--- src/rtl/multicycle_control_if.sv ---
// Control-side bundle of the multi-cycle RV32I core: opcode and memory handshake in,
// datapath strobes out. master = control FSM, slave = datapath / memory side.
interface multicycle_control_if;
  logic [6:0] opcode;
  logic       mem_ready;
  logic       mem_req;
  logic       mem_write;
  logic       adr_src;
  logic       ir_write;
  logic       pc_write;
  logic       branch;
  logic       reg_write;
  logic [1:0] alu_src_a;
  logic [1:0] alu_src_b;
  logic [1:0] alu_op;
  logic [1:0] result_src;
  logic       instr_done;
  logic       trap;
  logic [3:0] state;

  modport master (
    input  opcode,
    input  mem_ready,
    output mem_req,
    output mem_write,
    output adr_src,
    output ir_write,
    output pc_write,
    output branch,
    output reg_write,
    output alu_src_a,
    output alu_src_b,
    output alu_op,
    output result_src,
    output instr_done,
    output trap,
    output state
  );

  modport slave (
    output opcode,
    output mem_ready,
    input  mem_req,
    input  mem_write,
    input  adr_src,
    input  ir_write,
    input  pc_write,
    input  branch,
    input  reg_write,
    input  alu_src_a,
    input  alu_src_b,
    input  alu_op,
    input  result_src,
    input  instr_done,
    input  trap,
    input  state
  );
endinterface

--- src/rtl/multicycle_control.sv ---
// Main control FSM of the multi-cycle RV32I core: sequences fetch/decode/execute/memory/
// writeback, drives datapath strobes and arbitrates the unified memory port with a watchdog.
module multicycle_control #(
  parameter int unsigned MEM_TIMEOUT = 16,
  parameter int unsigned TW          = 5
) (
  input logic                  clk,
  input logic                  reset,
  multicycle_control_if.master bus
);

  typedef enum logic [3:0] {
    StFetch    = 4'd0,
    StDecode   = 4'd1,
    StMemAdr   = 4'd2,
    StMemRead  = 4'd3,
    StMemWb    = 4'd4,
    StMemWrite = 4'd5,
    StExecR    = 4'd6,
    StExecI    = 4'd7,
    StAluWb    = 4'd8,
    StBranch   = 4'd9,
    StJal      = 4'd10,
    StJalr     = 4'd11,
    StJalrLink = 4'd12,
    StExecU    = 4'd13,
    StTrap     = 4'd14,
    StUnused   = 4'd15
  } state_e;

  localparam logic [6:0] OpLoad   = 7'b0000011;
  localparam logic [6:0] OpStore  = 7'b0100011;
  localparam logic [6:0] OpReg    = 7'b0110011;
  localparam logic [6:0] OpImm    = 7'b0010011;
  localparam logic [6:0] OpBranch = 7'b1100011;
  localparam logic [6:0] OpJal    = 7'b1101111;
  localparam logic [6:0] OpJalr   = 7'b1100111;
  localparam logic [6:0] OpLui    = 7'b0110111;
  localparam logic [6:0] OpAuipc  = 7'b0010111;

  localparam bit            WatchdogEn  = (MEM_TIMEOUT != 0);
  localparam logic [TW-1:0] TimeoutLast = TW'(MEM_TIMEOUT - 1);

  state_e        r_state;
  state_e        w_state_d;
  logic [TW-1:0] r_cnt;
  logic          w_waiting;
  logic          w_timeout;

  logic       w_mem_req;
  logic       w_mem_write;
  logic       w_adr_src;
  logic       w_ir_write;
  logic       w_pc_write;
  logic       w_branch;
  logic       w_reg_write;
  logic [1:0] w_alu_src_a;
  logic [1:0] w_alu_src_b;
  logic [1:0] w_alu_op;
  logic [1:0] w_result_src;
  logic       w_trap;
  logic       w_instr_done;

  function automatic state_e decode_op(input logic [6:0] op);
    state_e s;
    case (op)
      OpLoad, OpStore: s = StMemAdr;
      OpReg:           s = StExecR;
      OpImm:           s = StExecI;
      OpBranch:        s = StBranch;
      OpJal:           s = StJal;
      OpJalr:          s = StJalr;
      OpLui, OpAuipc:  s = StExecU;
      default:         s = StTrap;
    endcase
    return s;
  endfunction

  // Watchdog only ever runs while a memory access is outstanding and unanswered.
  assign w_waiting = w_mem_req & ~bus.mem_ready;
  assign w_timeout = WatchdogEn && w_waiting && (r_cnt == TimeoutLast);

  always_ff @(posedge clk) begin
    if (reset) begin
      r_state <= StFetch;
      r_cnt   <= '0;
    end else begin
      r_state <= w_state_d;
      r_cnt   <= w_waiting ? r_cnt + TW'(1) : '0;
    end
  end

  always_comb begin
    w_state_d = r_state;
    case (r_state)
      StFetch:    if (bus.mem_ready) w_state_d = StDecode;
      StDecode:   w_state_d = decode_op(bus.opcode);
      StMemAdr:   w_state_d = (bus.opcode == OpLoad) ? StMemRead : StMemWrite;
      StMemRead:  if (bus.mem_ready) w_state_d = StMemWb;
      StMemWb:    w_state_d = StFetch;
      StMemWrite: if (bus.mem_ready) w_state_d = StFetch;
      StExecR:    w_state_d = StAluWb;
      StExecI:    w_state_d = StAluWb;
      StExecU:    w_state_d = StAluWb;
      StJal:      w_state_d = StAluWb;
      StJalrLink: w_state_d = StAluWb;
      StAluWb:    w_state_d = StFetch;
      StBranch:   w_state_d = StFetch;
      StJalr:     w_state_d = StJalrLink;
      StTrap:     w_state_d = StTrap;
      default:    w_state_d = StTrap;
    endcase
    if (w_timeout) w_state_d = StTrap;
  end

  always_comb begin
    w_mem_req    = 1'b0;
    w_mem_write  = 1'b0;
    w_adr_src    = 1'b0;
    w_ir_write   = 1'b0;
    w_pc_write   = 1'b0;
    w_branch     = 1'b0;
    w_reg_write  = 1'b0;
    w_alu_src_a  = 2'b00;
    w_alu_src_b  = 2'b00;
    w_alu_op     = 2'b00;
    w_result_src = 2'b00;
    w_trap       = 1'b0;
    case (r_state)
      StFetch: begin
        w_mem_req    = 1'b1;
        w_alu_src_b  = 2'b10;
        w_result_src = 2'b10;
        // IR/PC capture only on the cycle memory answers, never while reset is asserted.
        w_ir_write   = bus.mem_ready & ~reset;
        w_pc_write   = bus.mem_ready & ~reset;
      end
      StDecode: begin
        w_alu_src_a = 2'b01;
        w_alu_src_b = 2'b01;
      end
      StMemAdr: begin
        w_alu_src_a = 2'b10;
        w_alu_src_b = 2'b01;
      end
      StMemRead: begin
        w_mem_req = 1'b1;
        w_adr_src = 1'b1;
      end
      StMemWb: begin
        w_result_src = 2'b01;
        w_reg_write  = 1'b1;
      end
      StMemWrite: begin
        w_mem_req   = 1'b1;
        w_mem_write = 1'b1;
        w_adr_src   = 1'b1;
      end
      StExecR: begin
        w_alu_src_a = 2'b10;
        w_alu_op    = 2'b10;
      end
      StExecI: begin
        w_alu_src_a = 2'b10;
        w_alu_src_b = 2'b01;
        w_alu_op    = 2'b10;
      end
      StAluWb: w_reg_write = 1'b1;
      StBranch: begin
        w_alu_src_a = 2'b10;
        w_alu_op    = 2'b01;
        w_branch    = 1'b1;
      end
      StJal: begin
        w_alu_src_a = 2'b01;
        w_alu_src_b = 2'b10;
        w_pc_write  = ~reset;
      end
      StJalr: begin
        w_alu_src_a = 2'b10;
        w_alu_src_b = 2'b01;
      end
      StJalrLink: begin
        w_alu_src_a = 2'b01;
        w_alu_src_b = 2'b10;
        w_pc_write  = ~reset;
      end
      StExecU: begin
        w_alu_src_a = 2'b01;
        w_alu_src_b = 2'b01;
        w_alu_op    = 2'b10;
      end
      StTrap:  w_trap = 1'b1;
      default: w_trap = 1'b0;
    endcase
  end

  // Retirement: leaving a non-fetch state back to FETCH; TRAP never reaches FETCH on its own.
  assign w_instr_done = ~reset && (r_state != StFetch) && (w_state_d == StFetch);

  assign bus.mem_req    = w_mem_req;
  assign bus.mem_write  = w_mem_write;
  assign bus.adr_src    = w_adr_src;
  assign bus.ir_write   = w_ir_write;
  assign bus.pc_write   = w_pc_write;
  assign bus.branch     = w_branch;
  assign bus.reg_write  = w_reg_write;
  assign bus.alu_src_a  = w_alu_src_a;
  assign bus.alu_src_b  = w_alu_src_b;
  assign bus.alu_op     = w_alu_op;
  assign bus.result_src = w_result_src;
  assign bus.instr_done = w_instr_done;
  assign bus.trap       = w_trap;
  assign bus.state      = r_state;

endmodule
--- src/flat_wrapper.sv ---
// flat-port wrapper written by rule: the top's interface ports become plain ports
module multicycle_control_flat 
#(
  parameter int unsigned MEM_TIMEOUT = 16,
  parameter int unsigned TW          = 5
)
  (clk, reset, bus_opcode, bus_mem_ready, bus_mem_req, bus_mem_write, bus_adr_src, bus_ir_write, bus_pc_write, bus_branch, bus_reg_write, bus_alu_src_a, bus_alu_src_b, bus_alu_op, bus_result_src, bus_instr_done, bus_trap, bus_state);
  multicycle_control_if bus_i ();
  input logic clk;
  input logic reset;
  input wire logic [$bits(bus_i.opcode)-1:0] bus_opcode;
  input wire logic [$bits(bus_i.mem_ready)-1:0] bus_mem_ready;
  output wire logic [$bits(bus_i.mem_req)-1:0] bus_mem_req;
  output wire logic [$bits(bus_i.mem_write)-1:0] bus_mem_write;
  output wire logic [$bits(bus_i.adr_src)-1:0] bus_adr_src;
  output wire logic [$bits(bus_i.ir_write)-1:0] bus_ir_write;
  output wire logic [$bits(bus_i.pc_write)-1:0] bus_pc_write;
  output wire logic [$bits(bus_i.branch)-1:0] bus_branch;
  output wire logic [$bits(bus_i.reg_write)-1:0] bus_reg_write;
  output wire logic [$bits(bus_i.alu_src_a)-1:0] bus_alu_src_a;
  output wire logic [$bits(bus_i.alu_src_b)-1:0] bus_alu_src_b;
  output wire logic [$bits(bus_i.alu_op)-1:0] bus_alu_op;
  output wire logic [$bits(bus_i.result_src)-1:0] bus_result_src;
  output wire logic [$bits(bus_i.instr_done)-1:0] bus_instr_done;
  output wire logic [$bits(bus_i.trap)-1:0] bus_trap;
  output wire logic [$bits(bus_i.state)-1:0] bus_state;
  assign bus_i.opcode = bus_opcode;
  assign bus_i.mem_ready = bus_mem_ready;
  assign bus_mem_req = bus_i.mem_req;
  assign bus_mem_write = bus_i.mem_write;
  assign bus_adr_src = bus_i.adr_src;
  assign bus_ir_write = bus_i.ir_write;
  assign bus_pc_write = bus_i.pc_write;
  assign bus_branch = bus_i.branch;
  assign bus_reg_write = bus_i.reg_write;
  assign bus_alu_src_a = bus_i.alu_src_a;
  assign bus_alu_src_b = bus_i.alu_src_b;
  assign bus_alu_op = bus_i.alu_op;
  assign bus_result_src = bus_i.result_src;
  assign bus_instr_done = bus_i.instr_done;
  assign bus_trap = bus_i.trap;
  assign bus_state = bus_i.state;
  multicycle_control #(.MEM_TIMEOUT(MEM_TIMEOUT), .TW(TW)) u_core (.clk(clk), .reset(reset), .bus(bus_i));
endmodule
--- config.mk ---
export PLATFORM = asap7
export DESIGN_NAME = multicycle_control_flat
export DESIGN_NICKNAME = d
export VERILOG_FILES = /design/src/rtl/multicycle_control_if.sv /design/src/rtl/multicycle_control.sv /design/src/flat_wrapper.sv
export SDC_FILE = /design/constraint.sdc
export NUM_CORES = 1
export LEC_CHECK = 0
export ABC_AREA = 1
export BUFFER_PORTS_ARGS = -buffer_cell BUFx2_ASAP7_75t_R
export CORE_ASPECT_RATIO = 1.25
export CORE_UTILIZATION = 45
export CORNER = TC
export CTS_CLUSTER_SIZE = 16
export DETAILED_ROUTE_END_ITERATION = 12
export GPL_ROUTABILITY_DRIVEN = 0
export GPL_TIMING_DRIVEN = 0
export PLACE_DENSITY = 0.71
export SYNTH_ARGS = -nofsm -noshare
export SYNTH_HDL_FRONTEND = slang
export SYNTH_SLANG_ARGS = --single-unit
--- constraint.sdc ---
# times in ps, capacitances in fF
create_clock -name clk -period 700 [get_ports clk]
set_clock_uncertainty 5 [all_clocks]
set_input_delay 140 -clock clk [delete_from_list [all_inputs] [get_ports clk]]
set_output_delay 140 -clock clk [all_outputs]
set_load 2 [all_outputs]
--- asap7_excerpts/config.mk ---
# Some lines of asap7/config.mk
# A value set with ?= is a default, which the design's own settings replace.
export DONT_USE_CELLS          = *x1p*_ASAP7* *xp*_ASAP7*
export DONT_USE_CELLS          += SDF* ICG*
export IO_PLACER_H             ?= M4
export IO_PLACER_V             ?= M5
export PLACE_DENSITY ?= 0.60
export MIN_ROUTING_LAYER       ?= M2
export MIN_CLK_ROUTING_LAYER   ?= M4
export MAX_ROUTING_LAYER       ?= M7
--- asap7_excerpts/tech.lef ---
# Some lines of asap7/lef/asap7_tech_1x_201209.lef
LAYER M2
  TYPE ROUTING ;
  DIRECTION HORIZONTAL ;
  WIDTH 0.018 ;
  PITCH 0.045 0.036 ;
END M2
LAYER M3
  TYPE ROUTING ;
  DIRECTION VERTICAL ;
  PITCH 0.036 ;
  WIDTH 0.018 ;
END M3
LAYER M4
  TYPE ROUTING ;
  DIRECTION HORIZONTAL ;
  PITCH 0.048 ;
  WIDTH 0.024 ;
END M4
LAYER M5
  TYPE ROUTING ;
  DIRECTION VERTICAL ;
  PITCH 0.048 ;
  WIDTH 0.024 ;
END M5
LAYER M6
  TYPE ROUTING ;
  DIRECTION HORIZONTAL ;
  PITCH 0.064 ;
  WIDTH 0.032 ;
END M6
LAYER M7
  TYPE ROUTING ;
  DIRECTION VERTICAL ;
  PITCH 0.064 ;
  WIDTH 0.032 ;
  TYPE ROUTING ;
  DIRECTION VERTICAL ;
END M7
# Some lines of asap7/lef/asap7sc7p5t_28_R_1x_220121a.lef
SITE asap7sc7p5t
  CLASS CORE ;
  SIZE 0.054 BY 0.270 ;
END asap7sc7p5t
--- asap7_excerpts/setRC.tcl ---
# Some lines of asap7/setRC.tcl
# kohm/um and fF/um, for estimates until the routed wires are extracted.
set_layer_rc -layer M2 -resistance 4.62311E-02 -capacitance 1.84542E-01
set_layer_rc -layer M3 -resistance 3.63251E-02 -capacitance 1.53955E-01
set_layer_rc -layer M4 -resistance 2.03083E-02 -capacitance 1.89434E-01
set_layer_rc -layer M5 -resistance 1.93005E-02 -capacitance 1.71593E-01
set_layer_rc -layer M6 -resistance 1.18619E-02 -capacitance 1.76146E-01
set_layer_rc -layer M7 -resistance 1.25311E-02 -capacitance 1.47030E-01
set_wire_rc -signal -resistance 3.23151E-02 -capacitance 1.73323E-01
set_wire_rc -clock -resistance 5.13971E-02 -capacitance 1.44549E-01
--- asap7_excerpts/cells.lib ---
/* An excerpt, not the whole library; the values are those that the flow read. It holds, for a
   selection of cell families, the type with the most total area after synthesis of the first run.
   Some cells of the worst setup path after synthesis of the first run are included. Delay tables
   are given for some arcs of that path. Further tables are examples, with their first few index
   points only. Units and nominal conditions, the same in each file, are given once. Everything else
   is left out. */
/* asap7/lib/NLDM/asap7sc7p5t_OA_RVT_TT_nldm_211120.lib.gz */
library (asap7sc7p5t_OA_RVT_TT_nldm_211120) {
  delay_model : table_lookup;
  capacitive_load_unit (1,ff);
  leakage_power_unit : "1pW";
  time_unit : "1ps";
  voltage_unit : "1V";
  nom_temperature : 25;
  nom_voltage : 0.7;
  operating_conditions (PVT_0P7V_25C) {
    process : 1;
    temperature : 25;
    voltage : 0.7;
  }
  cell (OAI21x1_ASAP7_75t_R) {
    area : 0.11664;
    leakage_power () {
      value : 140.085;
    }
    pin (Y) {
      direction : output;
      function : "(!A1 * !A2) + (!B)";
      max_capacitance : 46.08;
    }
    pin (A1) {
      direction : input;
      capacitance : 1.1124;
    }
    pin (A2) {
      direction : input;
      capacitance : 0.952497;
    }
    pin (B) {
      direction : input;
      capacitance : 1.25069;
    }
  }
}
/* asap7/lib/NLDM/asap7sc7p5t_SEQ_RVT_TT_nldm_220123.lib */
library (asap7sc7p5t_SEQ_RVT_TT_nldm_220123) {
  power_lut_template (passive_power_template_7x1) {
    variable_1 : input_transition_time;
  }
  cell (DFFHQNx1_ASAP7_75t_R) {
    area : 0.2916;
    leakage_power () {
      value : 229.737;
    }
    pin (QN) {
      direction : output;
      function : "IQN";
      max_capacitance : 46.08;
    }
    pin (CLK) {
      direction : input;
      capacitance : 0.474736;
      internal_power () {
        when : "(!D * !QN)";
        fall_power (passive_power_template_7x1) {
          index_1 ("5, 10");
          values ( \
            "0.573837, 0.570405" \
          );
        }
      }
    }
    pin (D) {
      direction : input;
      capacitance : 0.558822;
    }
    ff (IQN,IQNN) {
      clocked_on : "CLK";
      next_state : "!D";
    }
  }
}
/* asap7/lib/NLDM/asap7sc7p5t_SIMPLE_RVT_TT_nldm_211120.lib.gz */
library (asap7sc7p5t_SIMPLE_RVT_TT_nldm_211120) {
  lu_table_template (delay_template_7x7_x1) {
    variable_1 : input_net_transition;
    variable_2 : total_output_net_capacitance;
  }
  cell (AND2x2_ASAP7_75t_R) {
    area : 0.08748;
    leakage_power () {
      value : 149.786;
    }
    pin (Y) {
      direction : output;
      function : "(A * B)";
      max_capacitance : 92.16;
    }
    pin (A) {
      direction : input;
      capacitance : 0.483326;
    }
    pin (B) {
      direction : input;
      capacitance : 0.526322;
    }
  }
  cell (NAND2x1_ASAP7_75t_R) {
    area : 0.08748;
    leakage_power () {
      value : 91.2355;
    }
    pin (Y) {
      direction : output;
      function : "(!A) + (!B)";
      max_capacitance : 46.08;
      timing () {
        related_pin : "B";
        timing_sense : negative_unate;
        timing_type : combinational;
        cell_fall (delay_template_7x7_x1) {
          index_1 ("5, 10, 20, 40, 80, 160, 320");
          index_2 ("0.72, 1.44, 2.88, 5.76, 11.52, 23.04, 46.08");
          values ( \
            "6.5223, 8.65977, 12.8212, 21.0656, 37.5115, 70.413, 136.198", \
            "8.14373, 10.2745, 14.4145, 22.6994, 39.1016, 72.107, 137.834", \
            "10.2158, 13.1088, 17.7457, 25.9856, 42.3784, 75.3163, 141.036", \
            "12.9037, 16.8992, 23.1671, 32.7547, 49.335, 82.1571, 147.899", \
            "15.9811, 21.3879, 30.0204, 43.0511, 62.8081, 95.4389, 161.352", \
            "19.2702, 26.6206, 38.4652, 56.308, 82.4591, 122.475, 188.335", \
            "21.6028, 31.7518, 47.6553, 72.2157, 108.6, 161.703, 241.635" \
          );
        }
      }
    }
    pin (A) {
      direction : input;
      capacitance : 0.990183;
    }
    pin (B) {
      direction : input;
      capacitance : 0.990331;
    }
  }
  cell (NOR2x1_ASAP7_75t_R) {
    area : 0.08748;
    leakage_power () {
      value : 82.0628;
    }
    pin (Y) {
      direction : output;
      function : "(!A * !B)";
      max_capacitance : 46.08;
      timing () {
        related_pin : "B";
        timing_sense : negative_unate;
        timing_type : combinational;
        cell_rise (delay_template_7x7_x1) {
          index_1 ("5, 10, 20, 40, 80, 160, 320");
          index_2 ("0.72, 1.44, 2.88, 5.76, 11.52, 23.04, 46.08");
          values ( \
            "8.21993, 11.1629, 16.8677, 28.0452, 50.4656, 95.2178, 184.709", \
            "9.71345, 12.7294, 18.3724, 29.6078, 52.0548, 96.8005, 186.4", \
            "12.2779, 15.8252, 21.623, 32.8967, 55.2697, 99.886, 189.438", \
            "15.6756, 20.4139, 27.8606, 39.4473, 61.8779, 106.531, 195.971", \
            "19.9003, 26.358, 36.3008, 51.8688, 75.5422, 120.47, 208.914", \
            "25.2662, 33.8815, 47.4124, 68.0857, 99.8104, 147.629, 237.408", \
            "31.9081, 43.0836, 61.2083, 89.1961, 132.093, 195.567, 292.277" \
          );
        }
      }
    }
    pin (A) {
      direction : input;
      capacitance : 1.00136;
    }
    pin (B) {
      direction : input;
      capacitance : 1.01718;
    }
  }
}
# Cells and area after synthesis of the first run, for the excerpt's cell types
synth_cells_by_type:
  columns: ["cell_type", "count", "area_um2"]
  rows:
  - ["DFFHQNx1", 9, 2.624]
  - ["NOR2x1", 20, 1.750]
  - ["NAND2x1", 17, 1.487]
  - ["OAI21x1", 8, 0.933]
  - ["AND2x2", 10, 0.875]
  - ["other types (24)", 70, 7.086]
  - ["all cells", 134, 14.755]

# Slew, load and delay along the worst setup path after synthesis of the first run
# Ideal clock, no wire load.
synth_launch:
  kind: "input to output"
  port_arrival_ps: 140.0
synth_path_arcs:
  columns: ["cell_type", "arc", "edges", "input_transition_ps", "fanout", "output_load_fF", "arc_delay_ps", "t_out_ps"]
  rows:
  - ["NAND2x1", "A to Y", "rise to fall", 0.0, 1, 1.01, 7.0, 147.0]
  - ["NOR2x1", "B to Y", "fall to rise", 9.2, 4, 4.06, 22.7, 169.7]
  - ["NAND2x1", "B to Y", "rise to fall", 39.0, 4, 3.72, 25.7, 195.4]
  - ["OR3x1", "B to Y", "fall to fall", 32.1, 1, 0.99, 35.0, 230.4]
  - ["NAND2x1", "B to Y", "fall to rise", 14.1, 1, 1.02, 12.8, 243.2]
  - ["NOR2x1", "B to Y", "rise to fall", 17.5, 2, 1.97, 15.9, 259.1]
  - ["NAND2x1", "A to Y", "fall to rise", 20.4, 1, 1.86, 20.6, 279.7]
  - ["NOR2x2", "A to Y", "rise to fall", 24.9, 1, 2.00, 15.9, 295.5]
synth_path_end:
  arrival_ps: 295.5
  required_time_ps: 555.0
  slack_ps: 259.5

==> results.ini, run 1 <==
[floorplanning]
die_w_um=7.12
die_area_um2=59.8
core_area_um2=31.5
die_h_um=8.40
initial_core_util_pct=46.8
rows=23
ios=31

[hold_path]
hold_class=reg2reg
min_to=u_core.r_cnt[1]
min_from=u_core.r_cnt[1]
whs_path_depth=2

[placed_design]
hpwlAfterDp_um=241
pre_cts_ws_ps=205
portBuffers=29
place_area_um2=18.2

[detailed_routing]
drt_wl_total_um=264
vias=1107
viasPerCell=5.20
dr_wl_m3_um=141
drc=0
wl_m4_um=19
post_drt_wl_per_cell_um=1.24
first_pass_iters=2
wl_m2_um=95
drt_iter0_drc=20
ant_nets=0

[clock_tree]
holdBufCountCts=0
cts_inserted_buffers=3
clockBufferDepth=2
ctsRootBufferMaster=BUFx2
cts_sinks=9
cts_tree=done
postCtsSetupRepairBufs=0
path_clk_slew_ps=17
cts_resized=0
htreeDepth=1
clk_latency_ps=38

[pwr]
clkPwrFrac_pct=16.0
power.total_uw=67.1
peakVddDrop_mv=1.57
p_switching_uw=28.3
p_int_uw=38.9
swShare_pct=42.1
p_per_area_mw_per_mm2=3630
combinationalPowerShare_pct=55.9
p_seq_share_pct=28.1
leakage_nw=17.6

[timing]
post-route-period-util_pct=70.5
finalWorstSetupSlack_ps=206
final-setup-viol-count=0
worst_pin_slew_ps=66.3
fin_setup_tns_ps=0
finalCriticalPeriod_ps=494
relSlewSlack_pct=79.3
slew_violations=0
final_hold_viol_count=0
rsz0062_at_grt=no
fmax_mhz=2030

[setup_path]
cp.arrival_ps=349
cp-end-kind=output port
cp-start-kind=primary input
r2r_cells=6
r2r_start=u_core.bus.state[0]
r2r_setup_slack_ps=442
worst-path-max-fanout=4
cp.required_ps=555
r2r-end=u_core.r_cnt[0]
worstSetupPathType=in2out

[yosys]
netlist_instances=134
syn_nets=144
yosysTopAreaCellShare_pct=17.8
post-synth-top-area-cell=DFFHQNx1
yosysUniqueCellTypes=29
ys_seq_elements=9
yosys_warnings=1
synth_area_leaders=DFFHQNx1, NOR2x1, NAND2x1, OAI21x1, AND2x2
syn_area_um2=14.8
syn_avg_cell_area_um2=0.110
yosysSeqAreaShare_pct=17.8

[global_route]
grt_max_degree=9
grt_overflow=0
grt_pass1_vias=1102
grt_usage_pct=5.89
grt_pass1_wl_um=457

[final_layout]
mostFrequentLayoutCells=BUFx2, NOR2x1, INVx1, NAND2x1, AND2x2
drive_gt1_share_pct=39.5
areaGrowthSynthToFinish_pct=25.4
layout.nets=178
design_area_um2=18.5
antenna_cells=0
num-fill-cells=198
final_core_util_pct=58.7
final_common_cell=BUFx2

[status]
status=finished clean

[job]
cap_violations=0

[Yosys cell counts, drive strengths merged]
cell and n:
INV 23, NOR2 23, NAND2 20, AND2 12, DFFHQN 9, OAI21 8
AND3 7, AO21 7, NAND3 6, BUF 4, AOI21 3, OA21 3
OR3 3, AND4 1, AO211 1, AO22 1, AOI211 1, OR2 1
OR4 1
[critical path, cell delays in order]
cell and delay (ps):
BUFx2 18, NAND2x1 11, NOR2x1 25, NAND2x1 28, OR3x1 36, NAND2x1 13
NOR2x1 18, NAND2x1 22, NOR2x2 13, BUFx2 22
[state kept, by name, indices dropped and copies added, names as in the netlist]
signal and flops:
u_core.r_cnt 5, u_core.bus.state 4
[metal layers]
| metal | part of all wire [%] | GRT usage (%) |
|---|---|---|
| M3 | 53 | 13.6 |
| M4 | 7.2 | 2.59 |
| M2 | 36 | 11.0 |
| M6 | 0 | 0 |
| M5 | 3.0 | 1.01 |
| M7 | 0 | 0 |
[worst max-delay path by stage]
stage / start / to / cells past startpoint
2_1_floorplan: bus_opcode[1] / bus_instr_done / 8
3_3_place_gp: bus_opcode[1] / bus_instr_done / 10
3_5_place_dp: bus_opcode[1] / bus_instr_done / 10
4_1_cts: bus_opcode[1] / bus_instr_done / 10
5_1_grt: bus_opcode[1] / bus_instr_done / 10
6_report: bus_opcode[1] / bus_instr_done / 10
[through the flow]
stage | hold slack [ps] | cells
2_1_floorplan | 61.4 | 134
3_3_place_gp | 63.4 | 209
3_5_place_dp | 64.1 | 209
5_1_grt | 67.8 | 213
6_report | 65.1 | 213
4_1_cts | 64.2 | 213
[cell families (layout without fill, tap and decap cells)]
| group | Yosys count | count (layout) | synth area share, % |
|---|---|---|---|
| buffers and inverters | 27 | 60 | 12.3 |
| and+or+nand+nor | 74 | 74 | 51.4 |
| AOI/OAI and AO/OA | 24 | 24 | 18.6 |
| DFF | 9 | 9 | 17.8 |
[cell type report]
type | instances | area (um2) | area share [%]
Inverter | 23 | 1.25 | 6.78
Timing Repair Buffer | 29 | 2.11 | 11.4
Tap cell | 46 | 1.34 | 7.25
Multi-Input combinational cell | 98 | 10.3 | 55.8
Sequential cell | 9 | 2.62 | 14.2
Buffer | 4 | 0.554 | 2.99
Clock buffer | 4 | 0.292 | 1.58
[power by group through the flow]
stage,Combinational [mW],Sequential (mW),Clock [mW]
2_1_floorplan,0.0289,0.0193,0
4_1_cts,0.0380,0.0189,0.0110
6_report,0.0375,0.0189,0.0107
3_5_place_dp,0.0380,0.0194,0
5_1_grt,0.0394,0.0189,0.0116
3_3_place_gp,0.0375,0.0194,0
(Power assumes the default switching activity.)
==> run 2: changes to the inputs <==
PLACE_DENSITY = 0.73   (was 0.71)
clock period = 421 ps   (was 700 ps; I/O delays follow)
==> results.ini, run 2 (synthesis results as in run 1) <==
[final_layout]
largest_reg_flops=5  ; unchanged
mostFrequentLayoutCells=BUFx2, NOR2x1, INVx1, NAND2x1, AND2x2
antenna_cells=0  ; unchanged
areaGrowthSynthToFinish_pct=25.4  ; unchanged
layout.nets=178  ; unchanged
final_common_cell=BUFx2
largest-register=u_core.r_cnt
drive_gt1_share_pct=39.5  ; unchanged

[pwr]
peakVddDrop_mv=3.31  ; +110%
clkPwrFrac_pct=16.2  ; +0.2 points
p_int_uw=64.6  ; +66%
p_seq_share_pct=28.0  ; about the same
swShare_pct=42.4  ; +0.31 points
p_per_area_mw_per_mm2=6060  ; +67%
leakage_nw=17.6  ; unchanged
combinationalPowerShare_pct=55.8  ; about the same
p_switching_uw=47.6  ; +68%

[global_route]
grt_pass1_wl_um=440  ; -3.7%
grt_pass1_vias=1090  ; -1.1%
grt_usage_pct=5.75  ; -0.14 points
grt_overflow=0  ; unchanged
grt_max_degree=9  ; unchanged

[floorplanning]
core_area_um2=31.5  ; unchanged
die_h_um=8.40  ; unchanged
ios=31  ; unchanged
rows=23  ; unchanged
initial_core_util_pct=46.8  ; unchanged
die_w_um=7.12  ; unchanged
die_area_um2=59.8  ; unchanged

[setup_path]
cp_cell_sequence=NOR2x1, NAND2x2, NAND2x2, OAI21x1, NOR2x1, NOR2x1, NAND3x1, NOR2x2, BUFx2
worstSetupPathType=reg2out
cp.required_ps=332  ; -223 ps
cpMostUsedCell=NOR2x1
worst-path-max-fanout=5  ; +1
critical_path_buf_inv_count=1  ; -1
cp-start-kind=register
cp_top_family=simple AND/OR/NAND/NOR gates
cpPeakStageDelay_ps=79  ; +42 ps
cp.arrival_ps=320  ; -29 ps
slowest_stage=DFFHQNx1
cp-end-kind=output port

[clock_tree]
cts_inserted_buffers=3  ; unchanged
path_clk_slew_ps=17  ; about the same
holdBufCountCts=0  ; unchanged
cts_resized=0  ; unchanged
postCtsSetupRepairBufs=0  ; unchanged
htreeDepth=1  ; unchanged
ctsRootBufferMaster=BUFx2
cts_sinks=9  ; unchanged
clk_latency_ps=39  ; about the same
clockBufferDepth=2  ; unchanged
cts_tree=done

[timing]
fin_hold_ws_ps=60.7  ; -4.37 ps
final-setup-viol-count=0  ; unchanged
worst_pin_slew_ps=67.1  ; +0.847 ps
rsz0062_at_grt=no
fmax_mhz=2440
slew_violations=0  ; unchanged
final_hold_viol_count=0  ; unchanged
finalCriticalPeriod_ps=409
post-route-period-util_pct=97.2
fin_setup_tns_ps=0  ; unchanged
relSlewSlack_pct=79.0  ; -0.26 points

[status]
status=finished clean

[detailed_routing]
dr_wl_m3_um=135  ; -4.3%
first_pass_iters=2  ; unchanged
viasPerCell=5.16  ; -0.63%
post_drt_wl_per_cell_um=1.24  ; unchanged
wl_m4_um=24  ; +26%
drc=0  ; unchanged
wl_m2_um=95  ; unchanged
vias=1100  ; -0.63%
drt_wl_total_um=264  ; unchanged
drt_iter0_drc=20  ; unchanged
ant_nets=0  ; unchanged

[placed_design]
portBuffers=29  ; unchanged
hpwlAfterDp_um=239  ; -0.79%

[job]
cap_violations=0  ; unchanged

[hold_path]
hold_class=in2reg

[run 2: cell counts in the layout (fill, tap and decap cells not counted)]
Identical to the previous run, type by type.
[run 2: power groups by stage]
stage	logic [mW]	registers (mW)	clock network, mW
3_3_place_gp	0.0625	0.0323	0
6_report	0.0626	0.0314	0.0182
5_1_grt	0.0656	0.0316	0.0192
3_5_place_dp	0.0631	0.0323	0
4_1_cts	0.0632	0.0314	0.0182
2_1_floorplan	0.0480	0.0321	0
[run 2: layout make-up]
| class | instances | area [um2] |
|---|---|---|
| tap | 46 | 1.34 |
| fill | 186 | 13.0 |
| inverter | 23 | 1.25 |
| sequential | 9 | 2.62 |
| multi-input combinational | 98 | 10.3 |
| clock buffer | 4 | 0.292 |
| timing repair buffer | 29 | 2.11 |
| buffer | 4 | 0.554 |
[run 2: metrics by stage]
step / worst slack (ps) / power, mW / util, % / instances / area [um2]
after floorplan: 85.3 / 0.0801 / - / 134 / 14.8
after global placement: 40.4 / 0.0948 / 57.8 / 209 / 18.2
after detailed placement: 38.1 / 0.0955 / 57.8 / 209 / 18.2
after CTS: 9.37 / 0.113 / 58.7 / 213 / 18.5
after global routing: 0.00189 / 0.116 / 58.7 / 213 / 18.5
final: 11.8 / 0.112 / 58.7 / 213 / 18.5
[run 2: worst register-to-register path, stage by stage (launching register included)]
cell      delay [ps]
DFFHQNx1          79
NOR2x1            42
NAND2x2           35
NAND2x2           14
OAI21x1           24
NOR2x1            29
AND2x2            28
[run 2: final timing paths]
kind | startpoint | to | slack (ps) | cells after the start
worst max-delay path | u_core.bus.state[0] | bus_instr_done | 12 | 9
worst min-delay path | reset | u_core.bus.state[2] | 61 | 2
worst max register to register | u_core.bus.state[0] | u_core.r_cnt[0] | 162 | 6
worst min register to register | u_core.r_cnt[3] | u_core.r_cnt[3] | 65 | 2
[run 2: per-layer routing]
layer	global-route usage, %	share of wire [%]
M6	0	0
M2	11.0	36
M7	0	0
M3	12.3	51
M5	1.66	3.8
M4	2.87	9.1
==> run 3: changes to the inputs <==
ABC_AREA = default   (was 1)
PLACE_DENSITY = 0.75   (was 0.73)
==> results.ini, run 3 <==
[clock_tree]
cts_inserted_buffers=3  ; unchanged
clockBufferDepth=2  ; unchanged
path_clk_slew_ps=19  ; +2 ps
cts_tree=done
holdBufCountCts=0  ; unchanged
ctsRootBufferMaster=BUFx2
clk_latency_ps=39  ; about the same
cts_sinks=9  ; unchanged
postCtsSetupRepairBufs=0  ; unchanged
htreeDepth=1  ; unchanged
cts_resized=0  ; unchanged

[detailed_routing]
drt_iter0_drc=40  ; +100%
drt_wl_total_um=271  ; +2.7%
ant_nets=0  ; unchanged
vias=1149  ; +4.5%
post_drt_wl_per_cell_um=1.38  ; +11%
drc=0  ; unchanged
viasPerCell=5.83  ; +13%
first_pass_iters=2  ; unchanged

[placed_design]
portBuffers=30  ; +3.4%
pre_cts_ws_ps=23.7  ; -14.3 ps
hpwlAfterDp_um=225  ; -6.0%
place_area_um2=16.5  ; -9.1%

[final_layout]
drive_gt1_share_pct=49.7  ; +10 points
largest_reg_flops=5  ; unchanged
final_core_util_pct=60.1  ; +1.4 points
multiInputGateArea_um2=8.91  ; -14%
layout.nets=164  ; -7.9%
design_area_um2=17.0  ; -8.3%
largest-register=u_core.r_cnt
final_common_cell=BUFx2
areaGrowthSynthToFinish_pct=29.8
mostFrequentLayoutCells=BUFx2, INVx1, AND3x1
antenna_cells=0  ; unchanged
regArea_um2=2.62  ; unchanged
num-fill-cells=177  ; -4.8%

[yosys]
netlist_instances=119  ; -11%
yosysSeqAreaShare_pct=20.1  ; +2.3 points
synthSimpleGateAreaFrac_pct=41.9  ; -9.5 points
synth_ff_type=DFFHQNx1
synth-xor-area-share_pct=6.13  ; +6.1 points
synthTopCellsByCount=AND3x1, INVx1, AO21x1, DFFHQNx1, NAND2x1
yosysTopAreaCellShare_pct=20.1  ; +2.3 points
synth_compound_area_share_pct=19.1  ; +0.49 points
synthAdderAreaFrac_pct=1.00  ; +1.0 points
synthArstFlopShare_pct=0  ; unchanged
syn_area_um2=13.1  ; -11%
post-synth-top-area-cell=DFFHQNx1
synth_comb_area_leader=simple AND/OR/NAND/NOR gates
syn_avg_cell_area_um2=0.110  ; -0.19%
syn_nets=129  ; -10%
synth_area_leaders=DFFHQNx1, AND3x1, AO21x1, NAND2x1, AND2x2
ys_seq_elements=9  ; unchanged
yosys_warnings=1  ; unchanged
yosysUniqueCellTypes=31  ; +6.9%

[setup_path]
cpPeakStageDelay_ps=75  ; -4 ps
worstSetupPathDepth=7  ; -2
cp-end-kind=output port
worstSetupPathType=reg2out
cp.required_ps=332  ; about the same
r2r-end=u_core.r_cnt[2]
cp_cell_sequence=BUFx6f, AND2x2, AO21x1, AOI22x1, AND4x2, AND5x2, BUFx2
cp-start-kind=register
r2r_start=u_core.bus.state[2]
cp.arrival_ps=314  ; -6 ps
r2r_setup_slack_ps=178  ; +15 ps
worst-path-max-fanout=10  ; +5
slowest_stage=DFFHQNx1
r2r_cells=4  ; -2
critical_path_buf_inv_count=2  ; +1
cp_top_family=simple AND/OR/NAND/NOR gates

[job]
cap_violations=0  ; unchanged

[pwr]
p_per_area_mw_per_mm2=6870  ; +13%
swShare_pct=35.2  ; -7.2 points
p_switching_uw=41.0  ; -14%
combinationalPowerShare_pct=50.8  ; -5.0 points
peakVddDrop_mv=2.35  ; -29%
clkPwrFrac_pct=22.6  ; +6.4 points
leakage_nw=16.3  ; -7.4%
p_int_uw=75.5  ; +17%
p_seq_share_pct=26.6  ; -1.4 points

[timing]
relSlewSlack_pct=78.0  ; -0.99 points
finalCriticalPeriod_ps=403  ; -6.20 ps
fin_setup_tns_ps=0  ; unchanged
finalWorstSetupSlack_ps=18.0  ; +6.20 ps
worst_pin_slew_ps=70.3  ; +3.16 ps
slew_violations=0  ; unchanged
final-setup-viol-count=0  ; unchanged
fmax_mhz=2480  ; +1.5%
post-route-period-util_pct=95.7  ; -1.5 points
rsz0062_at_grt=no
final_hold_viol_count=0  ; unchanged
fin_hold_ws_ps=55.9  ; -4.80 ps

[hold_path]
whs_path_depth=2  ; unchanged
min_to=u_core.bus.state[3]
hold_class=in2reg
min_from=reset

[global_route]
grt_pass1_wl_um=452  ; +2.7%
grt_pass1_vias=1129  ; +3.6%
grt_usage_pct=6.21  ; +0.45 points
grt_overflow=0  ; unchanged
grt_max_degree=11  ; +2

[floorplanning]
core_area_um2=28.2  ; -10%
initial_core_util_pct=46.3  ; -0.48 points
die_w_um=6.82  ; -4.2%
ios=31  ; unchanged
die_h_um=8.03  ; -4.5%
die_area_um2=54.7  ; -8.5%
rows=22  ; -4.3%

[status]
status=finished clean

[run 3: cell types whose count changed in the layout (fill, tap and decap cells not counted), moves of 3 or more]
cell,previous run,this run
NOR2x1,20,7
INVx1,19,11
NAND2x1,17,9
AND4x1,0,6
OAI21x1,8,2
NAND3x1,5,0
OA211x2,0,5
AND3x1,7,11
XOR2x2,0,4
BUFx2,35,38
NOR2x2,3,0
OR3x1,3,6
[run 3: how the worst max path moves through the flow]
| stage | slack (ps) | to | start |
|---|---|---|---|
| CTS | 20 | bus_instr_done | u_core.bus.state[2] |
| global route | 9 | bus_instr_done | u_core.bus.state[2] |
| floorplan | 72 | bus_instr_done | bus_opcode[1] |
| detailed placement | 24 | bus_instr_done | bus_opcode[0] |
| finish | 18 | bus_instr_done | u_core.bus.state[2] |
| global placement | 24 | bus_instr_done | bus_opcode[0] |
[run 3: metal layers]
layer	GRT usage (%)	up-vias	share of wire [%]	wire length (um)
M5	1.05	0	1.5	4
M1	-	480	-	-
M2	11.8	605	35	95
M3	14.2	51	54	145
M4	2.67	13	9.2	25
M6	0	0	0	0
M7	0	-	0	0
[run 3: per-stage QoR]
stage,cells,total power [mW]
after global routing,197,0.120
after CTS,197,0.117
after detailed placement,193,0.0914
after global placement,193,0.0909
final,197,0.117
after floorplan,119,0.0767
[run 3: cell type report]
| class | instances | area share (%) |
|---|---|---|
| sequential | 9 | 15.5 |
| clock buffer | 4 | 2.49 |
| tap | 44 | 7.56 |
| inverter | 14 | 4.21 |
| multi-input combinational | 87 | 52.5 |
| buffer | 9 | 4.90 |
| timing repair buffer | 30 | 12.9 |
[run 3: worst register-to-register path, stage delays in order, from the launching register on]
cell and delay, ps:
DFFHQNx1 75, XOR2x2 50, OA21x2 26, AND4x1 45, AND3x1 30
[run 3: cell families (layout without fill, tap and decap cells)]
family                     count (synthesis)  in the layout
xor gates and xnor gates                   5              5
AOI/OAI and AO/OA                         24             24
and+or+nand+nor                           57             57
adders and majority gates                  1              1
DFF                                        9              9
buffers and inverters                     23             57
[run 3: power by group through the flow]
stage	Clock (mW)	Sequential, mW	Combinational [mW]
detailed placement	0	0.0319	0.0595
finish	0.0263	0.0310	0.0592
floorplan	0	0.0316	0.0451
global route	0.0271	0.0311	0.0618
CTS	0.0264	0.0310	0.0596
global placement	0	0.0318	0.0591
